### src/rtl/rr_burst_arbiter.sv
`default_nettype none
// ============================================================================
// rr_burst_arbiter : round-robin burst arbiter sharing one stream sink
// Revision: 1.0
// ============================================================================
module rr_burst_arbiter #(
   parameter int W       = 2,
   parameter int DW      = 32,
   parameter int TIMEOUT = 16
) (
   input  logic                  clock,
   input  logic                  reset_n,
   input  logic [2**W-1:0]       req_valid,
   input  logic [2**W-1:0]       req_last,
   input  logic [(2**W)*DW-1:0]  req_data,
   output logic [2**W-1:0]       req_ready,
   output logic                  out_valid,
   output logic                  out_last,
   output logic [DW-1:0]         out_data,
   input  logic                  out_ready,
   output logic [2**W-1:0]       gnt,
   output logic [W-1:0]          owner,
   output logic                  busy,
   output logic                  timeout_err
);

   localparam int c_num_req = 2**W;
   localparam int c_cnt_w   = $clog2(TIMEOUT + 1);
   localparam logic [c_num_req-1:0] c_one = c_num_req'(1);
   localparam logic [c_cnt_w-1:0]   c_cnt_last = c_cnt_w'(TIMEOUT - 1);

   typedef enum logic [0:0] {
      S_IDLE = 1'b0,
      S_BUSY = 1'b1
   } state_t;

   state_t               r_state, w_state_nxt;
   logic [c_num_req-1:0] r_gnt, w_gnt_nxt;
   logic [c_num_req-1:0] r_mask, w_mask_nxt;
   logic [W-1:0]         r_owner, w_owner_nxt;
   logic [c_cnt_w-1:0]   r_idle_cnt, w_idle_cnt_nxt;
   logic                 r_timeout_err, w_timeout_err_nxt;

   logic [c_num_req-1:0] w_masked_req;
   logic [c_num_req-1:0] w_pick_src;
   logic [W-1:0]         w_win_idx;
   logic [c_num_req-1:0] w_win_above;
   logic [DW-1:0]        w_data_arr [c_num_req];
   logic                 w_own_valid;
   logic                 w_own_last;

   // Requesters strictly above the previous owner get first chance; otherwise
   // fall back to the plain lowest index, which completes the rotation.
   always_comb begin
      w_masked_req = req_valid & r_mask;
      w_pick_src   = (|w_masked_req) ? w_masked_req : req_valid;
      w_win_idx    = '0;
      for (int i = c_num_req - 1; i >= 0; i--) begin
         if (w_pick_src[i]) begin
            w_win_idx = W'(i);
         end
      end
   end

   generate
      for (genvar i = 0; i < c_num_req; i++) begin : g_req
         assign w_win_above[i] = (W'(i) > w_win_idx);
         assign w_data_arr[i]  = req_data[i*DW +: DW];
      end
   endgenerate

   assign w_own_valid = req_valid[r_owner];
   assign w_own_last  = req_last[r_owner];

   always_comb begin
      w_state_nxt       = r_state;
      w_gnt_nxt         = r_gnt;
      w_owner_nxt       = r_owner;
      w_mask_nxt        = r_mask;
      w_idle_cnt_nxt    = r_idle_cnt;
      w_timeout_err_nxt = 1'b0;
      out_valid         = 1'b0;
      out_last          = 1'b0;
      out_data          = '0;
      req_ready         = '0;

      case (r_state)
         S_IDLE: begin
            w_idle_cnt_nxt = '0;
            if (|req_valid) begin
               w_state_nxt = S_BUSY;
               w_gnt_nxt   = c_one << w_win_idx;
               w_owner_nxt = w_win_idx;
               w_mask_nxt  = w_win_above;
            end
         end

         S_BUSY: begin
            out_valid = w_own_valid;
            out_last  = w_own_last;
            out_data  = w_data_arr[r_owner];
            req_ready = r_gnt & {c_num_req{out_ready}};

            if (w_own_valid && out_ready && w_own_last) begin
               w_state_nxt    = S_IDLE;
               w_gnt_nxt      = '0;
               w_owner_nxt    = '0;
               w_idle_cnt_nxt = '0;
            end else if (w_own_valid) begin
               w_idle_cnt_nxt = '0;
            end else if (r_idle_cnt == c_cnt_last) begin
               // Owner went quiet too long; mask already points past it.
               w_state_nxt       = S_IDLE;
               w_gnt_nxt         = '0;
               w_owner_nxt       = '0;
               w_idle_cnt_nxt    = '0;
               w_timeout_err_nxt = 1'b1;
            end else begin
               w_idle_cnt_nxt = r_idle_cnt + 1'b1;
            end
         end

         default: begin
            w_state_nxt = S_IDLE;
            w_gnt_nxt   = '0;
            w_owner_nxt = '0;
         end
      endcase
   end

   always_ff @(posedge clock) begin
      if (!reset_n) begin
         r_state       <= S_IDLE;
         r_gnt         <= '0;
         r_owner       <= '0;
         r_mask        <= '0;
         r_idle_cnt    <= '0;
         r_timeout_err <= 1'b0;
      end else begin
         r_state       <= w_state_nxt;
         r_gnt         <= w_gnt_nxt;
         r_owner       <= w_owner_nxt;
         r_mask        <= w_mask_nxt;
         r_idle_cnt    <= w_idle_cnt_nxt;
         r_timeout_err <= w_timeout_err_nxt;
      end
   end

   assign gnt         = r_gnt;
   assign owner       = r_owner;
   assign busy        = (r_state == S_BUSY);
   assign timeout_err = r_timeout_err;

endmodule
`default_nettype wire

### config.mk
export PLATFORM = ihp-sg13g2
export DESIGN_NAME = rr_burst_arbiter
export DESIGN_NICKNAME = d
export VERILOG_FILES = /design/src/rtl/rr_burst_arbiter.sv
export SDC_FILE = /design/constraint.sdc
export NUM_CORES = 1
export LEC_CHECK = 0
export BUFFER_PORTS_ARGS = -buffer_cell sg13g2_buf_2
export CAP_MARGIN = 20
export CELL_PAD_IN_SITES_DETAIL_PLACEMENT = 0
export CELL_PAD_IN_SITES_GLOBAL_PLACEMENT = 1
export CORE_MARGIN = 22
export CORE_UTILIZATION = 31
export CTS_CLUSTER_DIAMETER = 80
export DETAILED_ROUTE_END_ITERATION = 8
export GPL_ROUTABILITY_DRIVEN = 0
export PLACE_DENSITY_LB_ADDON = 0.08
export SYNTH_ARGS = -nofsm -noshare
export SYNTH_HDL_FRONTEND = slang
export SYNTH_SLANG_ARGS = --single-unit
### constraint.sdc
create_clock -name clock -period 3.3 [get_ports clock]
set_clock_uncertainty 0.15 [all_clocks]
set_input_delay 0.165 -clock clock [delete_from_list [all_inputs] [get_ports clock]]
set_output_delay 0.165 -clock clock [all_outputs]
set_load 0.02 [all_outputs]
# Word level (Yosys, flattened, before mapping)

Index checks and enable logic that the tools add are counted.

Flip-flop bits (word level): 16
Input port bits: 139

$add $sub $neg: 1
$lt $le $gt $ge: 5
Equality and inequality tests: 4
Shift operators: 1
Multiplexer cells: 36
Bitwise gates (word level): 5
Reductions and logical operators: 7

Operators with widths:

| operator                                                                      | count |
|---|---|
| 32-bit 2-to-1 mux                                                             | 3 |
| 32-bit binary-select mux with 2-bit select                                    | 1 |
| 4-bit 2-to-1 mux                                                              | 6 |
| 2-bit 2-to-1 mux                                                              | 8 |
| 5-bit 2-to-1 mux                                                              | 3 |
| 4-bit OR reduction                                                            | 3 |
| 5-bit case mux with 2 select lines                                            | 1 |
| 1-bit 2-to-1 mux                                                              | 9 |
| 4-bit bitwise AND                                                             | 2 |
| 4-bit case mux with 2 select lines                                            | 1 |
| 5-bit by 1-bit adder with 5-bit output (second input constant)                | 1 |
| 5-bit by 4-bit == test with 1-bit output (second input constant)              | 1 |
| 1-bit binary-select mux with 2-bit select                                     | 2 |
| 2-bit > comparator (first input constant)                                     | 2 |
| 2-bit case mux with 2 select lines                                            | 1 |
| 1-bit by 2-bit << shifter with 4-bit output (first input constant)            | 1 |
| 3-bit greater-or-equal comparator (second input constant)                     | 1 |
| 2-bit by 3-bit less-than comparator with 1-bit output (second input constant) | 1 |
| 3-bit by 1-bit inequality test with 1-bit output (second input constant)      | 1 |
| 3-bit by 2-bit inequality test with 1-bit output (second input constant)      | 1 |
| 2-bit inverter with 3-bit output                                              | 1 |
| 3-bit AND reduction                                                           | 1 |
| 1-bit by 2-bit > comparator with 1-bit output (first input constant)          | 1 |
| 1-bit logical AND                                                             | 2 |
| 4 further kinds                                                               | 5 |

# Logic depth before layout (Yosys ltp)

Gate-level depths: netlist of run 1.

Word-level depth: 10
Depth in mapped cells: 6
Mapped depth without buffers: 5

# Worst setup path after synthesis of run 1

Ideal clock, no wire load.

Path kind: register to register
Start: register r_owner[0] (netlist: owner[0])
End: register r_gnt[0] (netlist: gnt[0])
Library setup time: 130 ps
Arrival time: 1068 ps
Required time: 3020 ps
Setup slack: 1952 ps
Cell stages (with the launch flop): 7
Path buffers: 1
Path through: dfrbpq_1 > buf_8 > mux4_1 > nor3_1 > nor2b_1 > o21ai_1 > o21ai_1

Longest elaborated chain between the ends: 6

RTL lines:

| element                                                                                           | RTL line | RTL |
|---|---|---|
| from (decl)                                                                                       | 40       | `logic [W-1:0] r_owner, w_owner_nxt;` |
| from (signal assigned)                                                                            | 142      | `r_owner <= w_owner_nxt;` |
| 1-bit binary-select mux with 2-bit select                                                         | 72       | `assign w_own_valid = req_valid[r_owner];` |
| 1-bit 2-to-1 mux (not written as such)                                                            | 72       |  |
| 1-bit logical AND (2 in a row)                                                                    | 104      | `if (w_own_valid && out_ready && w_own_last) begin` |
| 3-bit by 1-bit inequality test with 1-bit output (no source line) (tied with other cells)         | -        |  |
| 3-bit AND reduction (no source line) / 4-bit case mux with 2 select lines (equally long branches) | -        |  |
| to (signal assigned)                                                                              | 141      | `r_gnt <= w_gnt_nxt;` |
| to (decl)                                                                                         | 38       | `logic [c_num_req-1:0] r_gnt, w_gnt_nxt;` |

Parallel ways exist; a longest one is shown, timed or not. The select of a mux whose other input is x is not followed.
A chain may end at the register's enable or synchronous reset.

# Worst setup path in the final report of run 1

Start: register r_owner[0] (netlist: owner[0])
End: output out_data[1]

Longest elaborated chain between the ends: 5

RTL lines:

| element                                                | RTL line | RTL |
|---|---|---|
| 2-bit inverter with 3-bit output (not written as such) | 101      | `out_data = w_data_arr[r_owner];` |
| 32-bit binary-select mux with 2-bit select             | 101      |  |
| 32-bit 2-to-1 mux (not written as such) (2 in a row)   | 101      |  |
| 32-bit 2-to-1 mux                                      | 87       | `case (r_state)` |
| to (decl)                                              | 19       | `output logic [DW-1:0] out_data,` |

No other way between the ends. The select of a mux whose other input is x is not followed.

==> results of run 1 <==
sequential cells by signal, summed over array words and instances, names as in the netlist:
signal / count
gnt: 4
r_idle_cnt: 5
busy: 1
r_mask: 3
timeout_err: 1
owner: 2
power groups by stage:
stage          clock network, mW  logic (mW)  registers [mW]
2_1_floorplan                  0       0.187           0.288
3_3_place_gp                   0       0.304           0.286
3_5_place_dp                   0       0.305           0.286
4_1_cts                    0.105       0.306           0.283
5_1_grt                    0.112       0.324           0.284
6_report                  0.0997       0.305           0.283
path summary, 6_finish.rpt:
check | to | slack, ps
max | out_data[1] | 1400
min | busy$_SDFF_PN0_ | 40
max reg2reg | gnt[1]$_SDFFE_PN0P_ | 1660
min reg2reg | timeout_err$_SDFF_PP0_ | 120
synthesized netlist by cell type (3+ instances only):
library cell  instances  area, µm²
nand4_1               3       32.7
buf_1                 9       65.3
o21ai_1              11       99.8
nand3_1               5       45.4
nand2_1              12       87.1
nor2_1                9       65.3
and2_1               42        381
mux4_1               34       1300
inv_1                 3       16.3
dfrbpq_1             16        784
buf_2                 4       36.3
cells by family (layout without fill, tap and decap cells):
kind of cell           count (synthesis)  in the layout  share of synthesized area (%)
flip-flops                            16             16                           24.9
XOR/XNOR                               3              3                           1.38
buffers and inverters                 17            210                           4.49
multiplexers                          34             34                           41.1
other                                  1             16                          0.230
AND/OR/NAND/NOR                       81             81                           22.7
AO/OA/AOI/OAI                         17             17                           5.29
worst register-to-register path, stage by stage (launching register included):
cell	delay, ps
dfrbpq_1	210
buf_1	300
mux4_1	270
nand3_1	90
nor2b_1	100
o21ai_1	280
o21ai_1	120
per-layer routing:
| metal | up-vias | routed length [µm] | track usage, % |
|---|---|---|---|
| Metal1 | 1086 | - | - |
| Metal2 | 908 | 6670 | 19.4 |
| Metal3 | 17 | 5550 | 12.2 |
| Metal4 | 0 | 103 | 0 |
| Metal5 | - | 0 | 0 |
final cells by class:
| class | instances | area share [%] |
|---|---|---|
| inverter | 3 | 0.326 |
| multi-input combinational | 135 | 44.3 |
| clock buffer | 5 | 1.45 |
| timing repair buffer | 202 | 35.9 |
| tie | 16 | 2.32 |
| sequential | 16 | 15.6 |
per-stage QoR:
step,hold slack [ps],util [%],cells
global route,40.1,50.8,377
floorplan,99.9,-,184
detailed placement,119,50.1,372
finish,42.7,50.8,377
global placement,113,50.1,372
CTS,30.8,50.8,377
==> flow_summary.ini, run 1 <==
[worst_setup_path]
cp_max_fo = 8
crit_family = buffers and inverters
max_stage_delay_ps = 390
timing.setup.critical_path_class = reg2out
critical_path.startpoint = owner[0]$_SDFFE_PN0P_
worstSetupEndpointType = output port
critical_path_depth = 5
worstReg2RegStart = owner[0]$_SDFFE_PN0P_
critical_path.startpoint_type = flop
cell_count_of_the_worst_reg_to_reg_path = 6
worstPathArrival_ps = 1580
critical_path_required_ps = 2980
worst_path_max_delay_cell = buf_1
top_cell_by_count_worst_path = buf_1
path_buf_inv = 3
cell_chain_of_the_critical_path = buf_1 > buf_1 > mux4_1 > and2_1 > buf_2

[power]
p_int_mw = 0.508
static-leakage-power_nw = 332
combPwrFrac_pct = 44.3
pwr_density_cell_mw_per_mm2 = 137
p_total_mw = 0.687
seq_power_share_pct = 41.2
irDropWorstVdd_v = 0.00153
switching_power_mw = 0.179
switching_share_pct = 26.1
clockPowerShare_pct = 14.5

[yosys]
post_synth_inst_count = 169
syn-cell-area_mm2 = 0.00315
synth.yosys.warnings = 1
post_synth_num_cell_types = 25
synth-seq-area-share_pct = 24.9
synth_flop_cell = dfrbpq_1
ys_ff_latch = 16
synth_area_per_cell_um2 = 18.7

[detailed_routing]
drt-total-wl_um = 12300
drt-initial-drc-count = 100
num_vias = 2011
drt-pass1-iter-count = 4
post_drt_wl_per_cell_um = 32.7
via_per_inst = 5.33
final_antenna_net_count = 0
route.detailed.drc = 0

[global_route]
grt_overflow = 0
number_of_antenna_violations_at_the_first_check_in_global_routing = 0
grt_usage_pct = 7.69
first_pass_grt_wire_length_um = 17400
grt_pass1_vias = 2215
grt_max_degree = 9

[clock_tree]
clkLatencyLatePin_ps = 180
cts.sink_count = 16
number_of_buffers_created_by_cts = 5
worst_setup_hold_path_clk_slew_ps = 40
cts.hold.buffers_added = 0
maximum_level_of_the_cts_h_tree = 2
tritoncts_clock_tree = built
post_cts_resized = 0
max-clock-path-buffers = 2
postCtsSetupBuffers = 0
cts-root-buf = buf_4

[sta]
finalWorstSetupSlack_ps = 1400
rsz0062_at_grt = false
worst-slew-pin-transition_ps = 384
timing.fmax_mhz = 527
period_share_pct = 57.5
relSlewSlack_pct = 84.7
timing_hold_violations_final = 0
fin_tns_setup_ps = 0
drv_fanout = 0
fin_crit_ps = 1900
finalMaxSlewViolations = 0
setup-violations-final = 0

[die]
overall_die_area_mm2 = 0.0210
fp.dieW_um = 145
vertical_extent_of_the_die_um = 145
tap-cell-count = 0
top_level_ports = 185
core_mm2 = 0.00986
initial_util_pct = 32.0
fp-row-count = 26

[run]
cap_violations = 0

[placement]
place.port_buffers = 184
placed_cell_area_mm2 = 0.00494
post-dp-hpwl_um = 11000
post_placement_worst_setup_slack_ps = 1590

[run_status]
status = finished clean

[finish]
proportion_of_layout_cells_with_a_drive_suffix_above_1_pct = 50.1
layout.filler_cells = 601
layout.area.seq_um2 = 784
syn2layout_area_growth_pct = 58.9
layout.cells.most_common = buf_2
post_route_cell_area_mm2 = 0.00501
multi_input_area_mm2 = 0.00222
number_of_inserted_diodes = 0
leading_cell_types_in_the_layout_fill_and_taps_excluded = buf_2, and2_1, mux4_1
final_net_count = 518

[worst_hold_path]
hold_path.startpoint = reset_n
min_delay_path_depth = 2
hold_path.class = in2reg
(Power assumes the default switching activity.)
==> inputs of run 2 (changes only) <==
--- a/config.mk
+++ b/config.mk
@@ -10,7 +10,7 @@
 export CELL_PAD_IN_SITES_DETAIL_PLACEMENT = 0
 export CELL_PAD_IN_SITES_GLOBAL_PLACEMENT = 1
 export CORE_MARGIN = 22
-export CORE_UTILIZATION = 31
+export CORE_UTILIZATION = 26
 export CTS_CLUSTER_DIAMETER = 80
 export DETAILED_ROUTE_END_ITERATION = 8
 export GPL_ROUTABILITY_DRIVEN = 0
==> constraint.sdc (replaced) <==
create_clock -name clock -period 1.7 [get_ports clock]
set_clock_uncertainty 0.15 [all_clocks]
set_input_delay 0.085 -clock clock [delete_from_list [all_inputs] [get_ports clock]]
set_output_delay 0.085 -clock clock [all_outputs]
set_load 0.02 [all_outputs]
==> flow_summary.ini, run 2 (synthesis gave the netlist of run 1 again) <==
[run_status]
status = finished clean

[worst_setup_path]
timing.setup.critical_path_class = reg2out
critical_path_required_ps = 1460
critical_path.startpoint_type = flop
cell_count_of_the_worst_reg_to_reg_path = 6
worstSetupEndpointType = output port
worstPathArrival_ps = 1350
cp_max_fo = 8

[clock_tree]
cts.sink_count = 16
worst_setup_hold_path_clk_slew_ps = 40
tritoncts_clock_tree = built
postCtsSetupBuffers = 0
clkLatencyLatePin_ps = 180
cts-root-buf = buf_4
max-clock-path-buffers = 2
maximum_level_of_the_cts_h_tree = 2
post_cts_resized = 0
number_of_buffers_created_by_cts = 5

[detailed_routing]
num_vias = 1964
metal3WireLength_um = 6230
drt-pass1-iter-count = 4
metal4_length_um = 40
drt-initial-drc-count = 82
via_per_inst = 5.18
route.detailed.drc = 0
drt-total-wl_um = 12600
final_antenna_net_count = 0
wl_metal2_um = 6310
post_drt_wl_per_cell_um = 33.2

[finish]
syn2layout_area_growth_pct = 60.2
regMostFlops = r_idle_cnt
layout.cells.most_common = buf_2
layout.filler_cells = 760
core_occupancy_in_the_finished_layout_pct = 43.4
flip_flop_count_of_the_largest_register_after_layout = 5
stdcell_count = 379
number_of_inserted_diodes = 0
post_route_cell_area_mm2 = 0.00505
leading_cell_types_in_the_layout_fill_and_taps_excluded = buf_2, and2_1, mux4_1
proportion_of_layout_cells_with_a_drive_suffix_above_1_pct = 50.4
final_net_count = 520

[die]
tap-cell-count = 0
top_level_ports = 185
vertical_extent_of_the_die_um = 154
initial_util_pct = 27.1
fp.dieW_um = 154
core_mm2 = 0.0116
fp-row-count = 28
overall_die_area_mm2 = 0.0238

[global_route]
grt_usage_pct = 6.84
grt_pass1_vias = 2095
first_pass_grt_wire_length_um = 17300
grt_overflow = 0
number_of_antenna_violations_at_the_first_check_in_global_routing = 0
grt_max_degree = 9

[placement]
placed_cell_area_mm2 = 0.00496
post-dp-hpwl_um = 11300
post_placement_worst_setup_slack_ps = 292
placedCellCount = 373
place.port_buffers = 184

[sta]
worst-slew-pin-transition_ps = 392
rsz0062_at_grt = false
timing.fmax_mhz = 632
finalMaxSlewViolations = 0
relSlewSlack_pct = 84.4
finalWorstSetupSlack_ps = 118
fin_tns_setup_ps = 0
timing_hold_violations_final = 0
setup-violations-final = 0
fin_crit_ps = 1580
fin_hold_ws_ps = 61.7
period_share_pct = 93.1
drv_fanout = 0

[worst_hold_path]
min_delay_path_depth = 5
hold_path.class = in2reg

[run]
cap_violations = 0

[power]
static-leakage-power_nw = 439
pwr_density_cell_mw_per_mm2 = 265
irDropWorstVdd_v = 0.00173
p_total_mw = 1.34
-- run 2: cell types whose count changed in the layout (fill, tap and decap cells not counted), sizes merged --
cell         change
buf              +1
dlygate4sd3      +1
-- run 2: worst max-delay path, cell delays in order, from the launching register on --
cell,delay (ps)
dfrbpq_1,220
buf_8,120
buf_1,330
mux4_1,320
and2_1,80
buf_2,100
-- run 2: path summary, 6_finish.rpt --
kind              slack (ps)                startpoint                endpoint
hold / removal            60              req_valid[0]     gnt[0]$_SDFFE_PN0P_
setup / recovery         120     owner[0]$_SDFFE_PN0P_            out_data[18]
setup reg to reg         300     owner[0]$_SDFFE_PN0P_     gnt[1]$_SDFFE_PN0P_
hold reg to reg          130  r_idle_cnt[4]$_SDFF_PP0_  timeout_err$_SDFF_PP0_
-- run 2: power by group --
group | switching [mW] | total [mW] | internal (mW)
logic | 0.251 | 0.596 | 0.345
registers | 0.0123 | 0.550 | 0.538
clock network | 0.0835 | 0.191 | 0.108
total | 0.347 | 1.34 | 0.991
-- run 2: per-layer routing --
| metal | up-vias | part of all wire [%] | GRT usage (%) |
|---|---|---|---|
| Metal2 | 869 | 50 | 15.5 |
| Metal3 | 6 | 49 | 12.1 |
| Metal4 | 0 | 0.32 | 0 |
| Metal1 | 1089 | - | - |
| Metal5 | - | 0 | 0 |
-- run 2: area by class of cell --
class	instances	area, µm²	share of cell area (%)
Clock buffer	5	72.6	1.44
Inverter	3	16.3	0.323
Multi-Input combinational cell	135	2220	44.0
Sequential cell	16	784	15.5
Tie cell	16	116	2.30
Timing Repair Buffer	204	1840	36.5
-- run 2: repair_timing --
action | in CTS | in global routing
endpoints found under the hold margin | 4 | 0
hold buffers | 1 | 0
setup endpoints to repair | 0 | 0
==> inputs of run 3 (changes only) <==
--- a/config.mk
+++ b/config.mk
@@ -10,7 +10,7 @@
 export CELL_PAD_IN_SITES_DETAIL_PLACEMENT = 0
 export CELL_PAD_IN_SITES_GLOBAL_PLACEMENT = 1
 export CORE_MARGIN = 22
-export CORE_UTILIZATION = 26
+export CORE_UTILIZATION = 29
 export CTS_CLUSTER_DIAMETER = 80
 export DETAILED_ROUTE_END_ITERATION = 8
 export GPL_ROUTABILITY_DRIVEN = 0
==> constraint.sdc (replaced) <==
create_clock -name clock -period 1.47 [get_ports clock]
set_clock_uncertainty 0.15 [all_clocks]
set_input_delay 0.0735 -clock clock [delete_from_list [all_inputs] [get_ports clock]]
set_output_delay 0.0735 -clock clock [all_outputs]
set_load 0.02 [all_outputs]
==> flow_summary.ini, run 3 (synthesis gave the netlist of run 1 again) <==
[run_status]
status = finished clean

[finish]
layout.cells.most_common = buf_2
final_net_count = 524
proportion_of_layout_cells_with_a_drive_suffix_above_1_pct = 52.5
syn2layout_area_growth_pct = 62.7
leading_cell_types_in_the_layout_fill_and_taps_excluded = buf_2, and2_1, mux4_1
flip_flop_count_of_the_largest_register_after_layout = 5
number_of_inserted_diodes = 0
regMostFlops = r_idle_cnt

[clock_tree]
tritoncts_clock_tree = built
maximum_level_of_the_cts_h_tree = 2
cts.sink_count = 16
worst_setup_hold_path_clk_slew_ps = 40
number_of_buffers_created_by_cts = 5
clkLatencyLatePin_ps = 190
max-clock-path-buffers = 2
cts-root-buf = buf_4

[global_route]
global_route.peak_usage_layer = Metal2
number_of_antenna_violations_at_the_first_check_in_global_routing = 0
grt_usage_pct = 7.57
first_pass_grt_wire_length_um = 17800
globalRoutemetal3Util_pct = 11.7
grt_max_degree = 9
grt_overflow = 0
grt_use_metal2_pct = 19.6
metal4_usage_pct = 0
grt_pass1_vias = 2214

[detailed_routing]
via_per_inst = 5.40
post_drt_wl_per_cell_um = 33.7
drt-initial-drc-count = 102
final_antenna_net_count = 0
wl_metal2_um = 7290
route.detailed.drc = 0
drt-total-wl_um = 12900
num_vias = 2070
metal3WireLength_um = 5560
metal4_length_um = 41
drt-pass1-iter-count = 4

[power]
switching_power_mw = 0.417
pwr_density_cell_mw_per_mm2 = 307
p_int_mw = 1.16
clockPowerShare_pct = 14.6
combPwrFrac_pct = 44.9
irDropWorstVdd_v = 0.00286
seq_power_share_pct = 40.5
switching_share_pct = 26.5
static-leakage-power_nw = 375

[die]
fp-row-count = 27
vertical_extent_of_the_die_um = 148
initial_util_pct = 29.7
fp.dieW_um = 148
overall_die_area_mm2 = 0.0220
top_level_ports = 185
tap-cell-count = 0
core_mm2 = 0.0106

[sta]
timing.fmax_mhz = 719
rsz0062_at_grt = false
fin_hold_ws_ps = 48.1
worst-slew-pin-transition_ps = 316
period_share_pct = 94.6
finalWorstSetupSlack_ps = 79.0
finalMaxSlewViolations = 0
fin_crit_ps = 1390
drv_fanout = 0
timing_hold_violations_final = 0
setup-violations-final = 0
relSlewSlack_pct = 87.4

[worst_setup_path]
critical_path_required_ps = 1250
crit_family = buffers and inverters
worstReg2RegStart = owner[0]$_SDFFE_PN0P_
critical_path.startpoint = owner[0]$_SDFFE_PN0P_
path_buf_inv = 3
worstSetupEndpointType = output port
max_stage_delay_ps = 260
cp_max_fo = 8
critical_path.startpoint_type = flop
worst_path_max_delay_cell = dfrbpq_1
worstPathArrival_ps = 1170
reg2reg_slack_ps = 140
cell_chain_of_the_critical_path = buf_8 > buf_4 > mux4_1 > and2_1 > buf_2
timing.setup.critical_path_class = reg2out

[placement]
post-dp-hpwl_um = 11600
place.port_buffers = 184
post_placement_worst_setup_slack_ps = -29.5

[worst_hold_path]
hold_path.startpoint = req_valid[0]
hold_path.class = in2reg

[run]
cap_violations = 0
run 3: stage by stage:
stage               TNS, ps  instance area, µm²  power, mW  instances  util (%)
global placement          0                4970       1.33        376      46.7
detailed placement     -175                4970       1.34        376      46.7
finish                    0                5130       1.58        383      48.3
floorplan                 0                3260       1.07        184         -
global route              0                5130       1.65        383      48.3
CTS                       0                5090       1.58        382      47.9
run 3: worst paths after layout:
| kind | end | cells after the start |
|---|---|---|
| setup / recovery | out_data[17] | 5 |
| hold / removal | gnt[0]$_SDFFE_PN0P_ | 5 |
| setup reg to reg | gnt[1]$_SDFFE_PN0P_ | 6 |
| hold reg to reg | timeout_err$_SDFF_PP0_ | 1 |
run 3: worst min-delay path, delay by kind of cell:
kind            cells  cell delay [ps]
simple gates        3              170
buf+inv             1               70
compound gates      1               40
run 3: cell type report:
cell class / count / area [µm²]
repair buffers: 208 / 1920
flip-flops and latches: 16 / 784
multi-input cells: 135 / 2220
fillers: 664 / 5500
clock buffers: 5 / 72.6
tie cells: 16 / 116
inverters: 3 / 16.3
run 3: power by group through the flow:
stage,Sequential [mW],Combinational [mW],Clock (mW)
5_1_grt,0.640,0.753,0.253
2_1_floorplan,0.647,0.420,0
3_5_place_dp,0.643,0.696,0
3_3_place_gp,0.643,0.689,0
4_1_cts,0.637,0.705,0.239
6_report,0.638,0.707,0.230
run 3: what timing repair did:
item | 4_1_cts | 5_1_grt
setup buffers | 0 | 1
hold buffers | 1 | 0
setup endpoints to repair | 29 | 31
resized for setup | 11 | 7
hold endpoints to repair | 3 | 0
run 3: routing by layer:
layer   vias to the layer above  part of all wire [%]
Metal4                        0                  0.32
Metal5                        -                     0
Metal1                     1097                     -
Metal2                      957                    57
Metal3                       16                    43
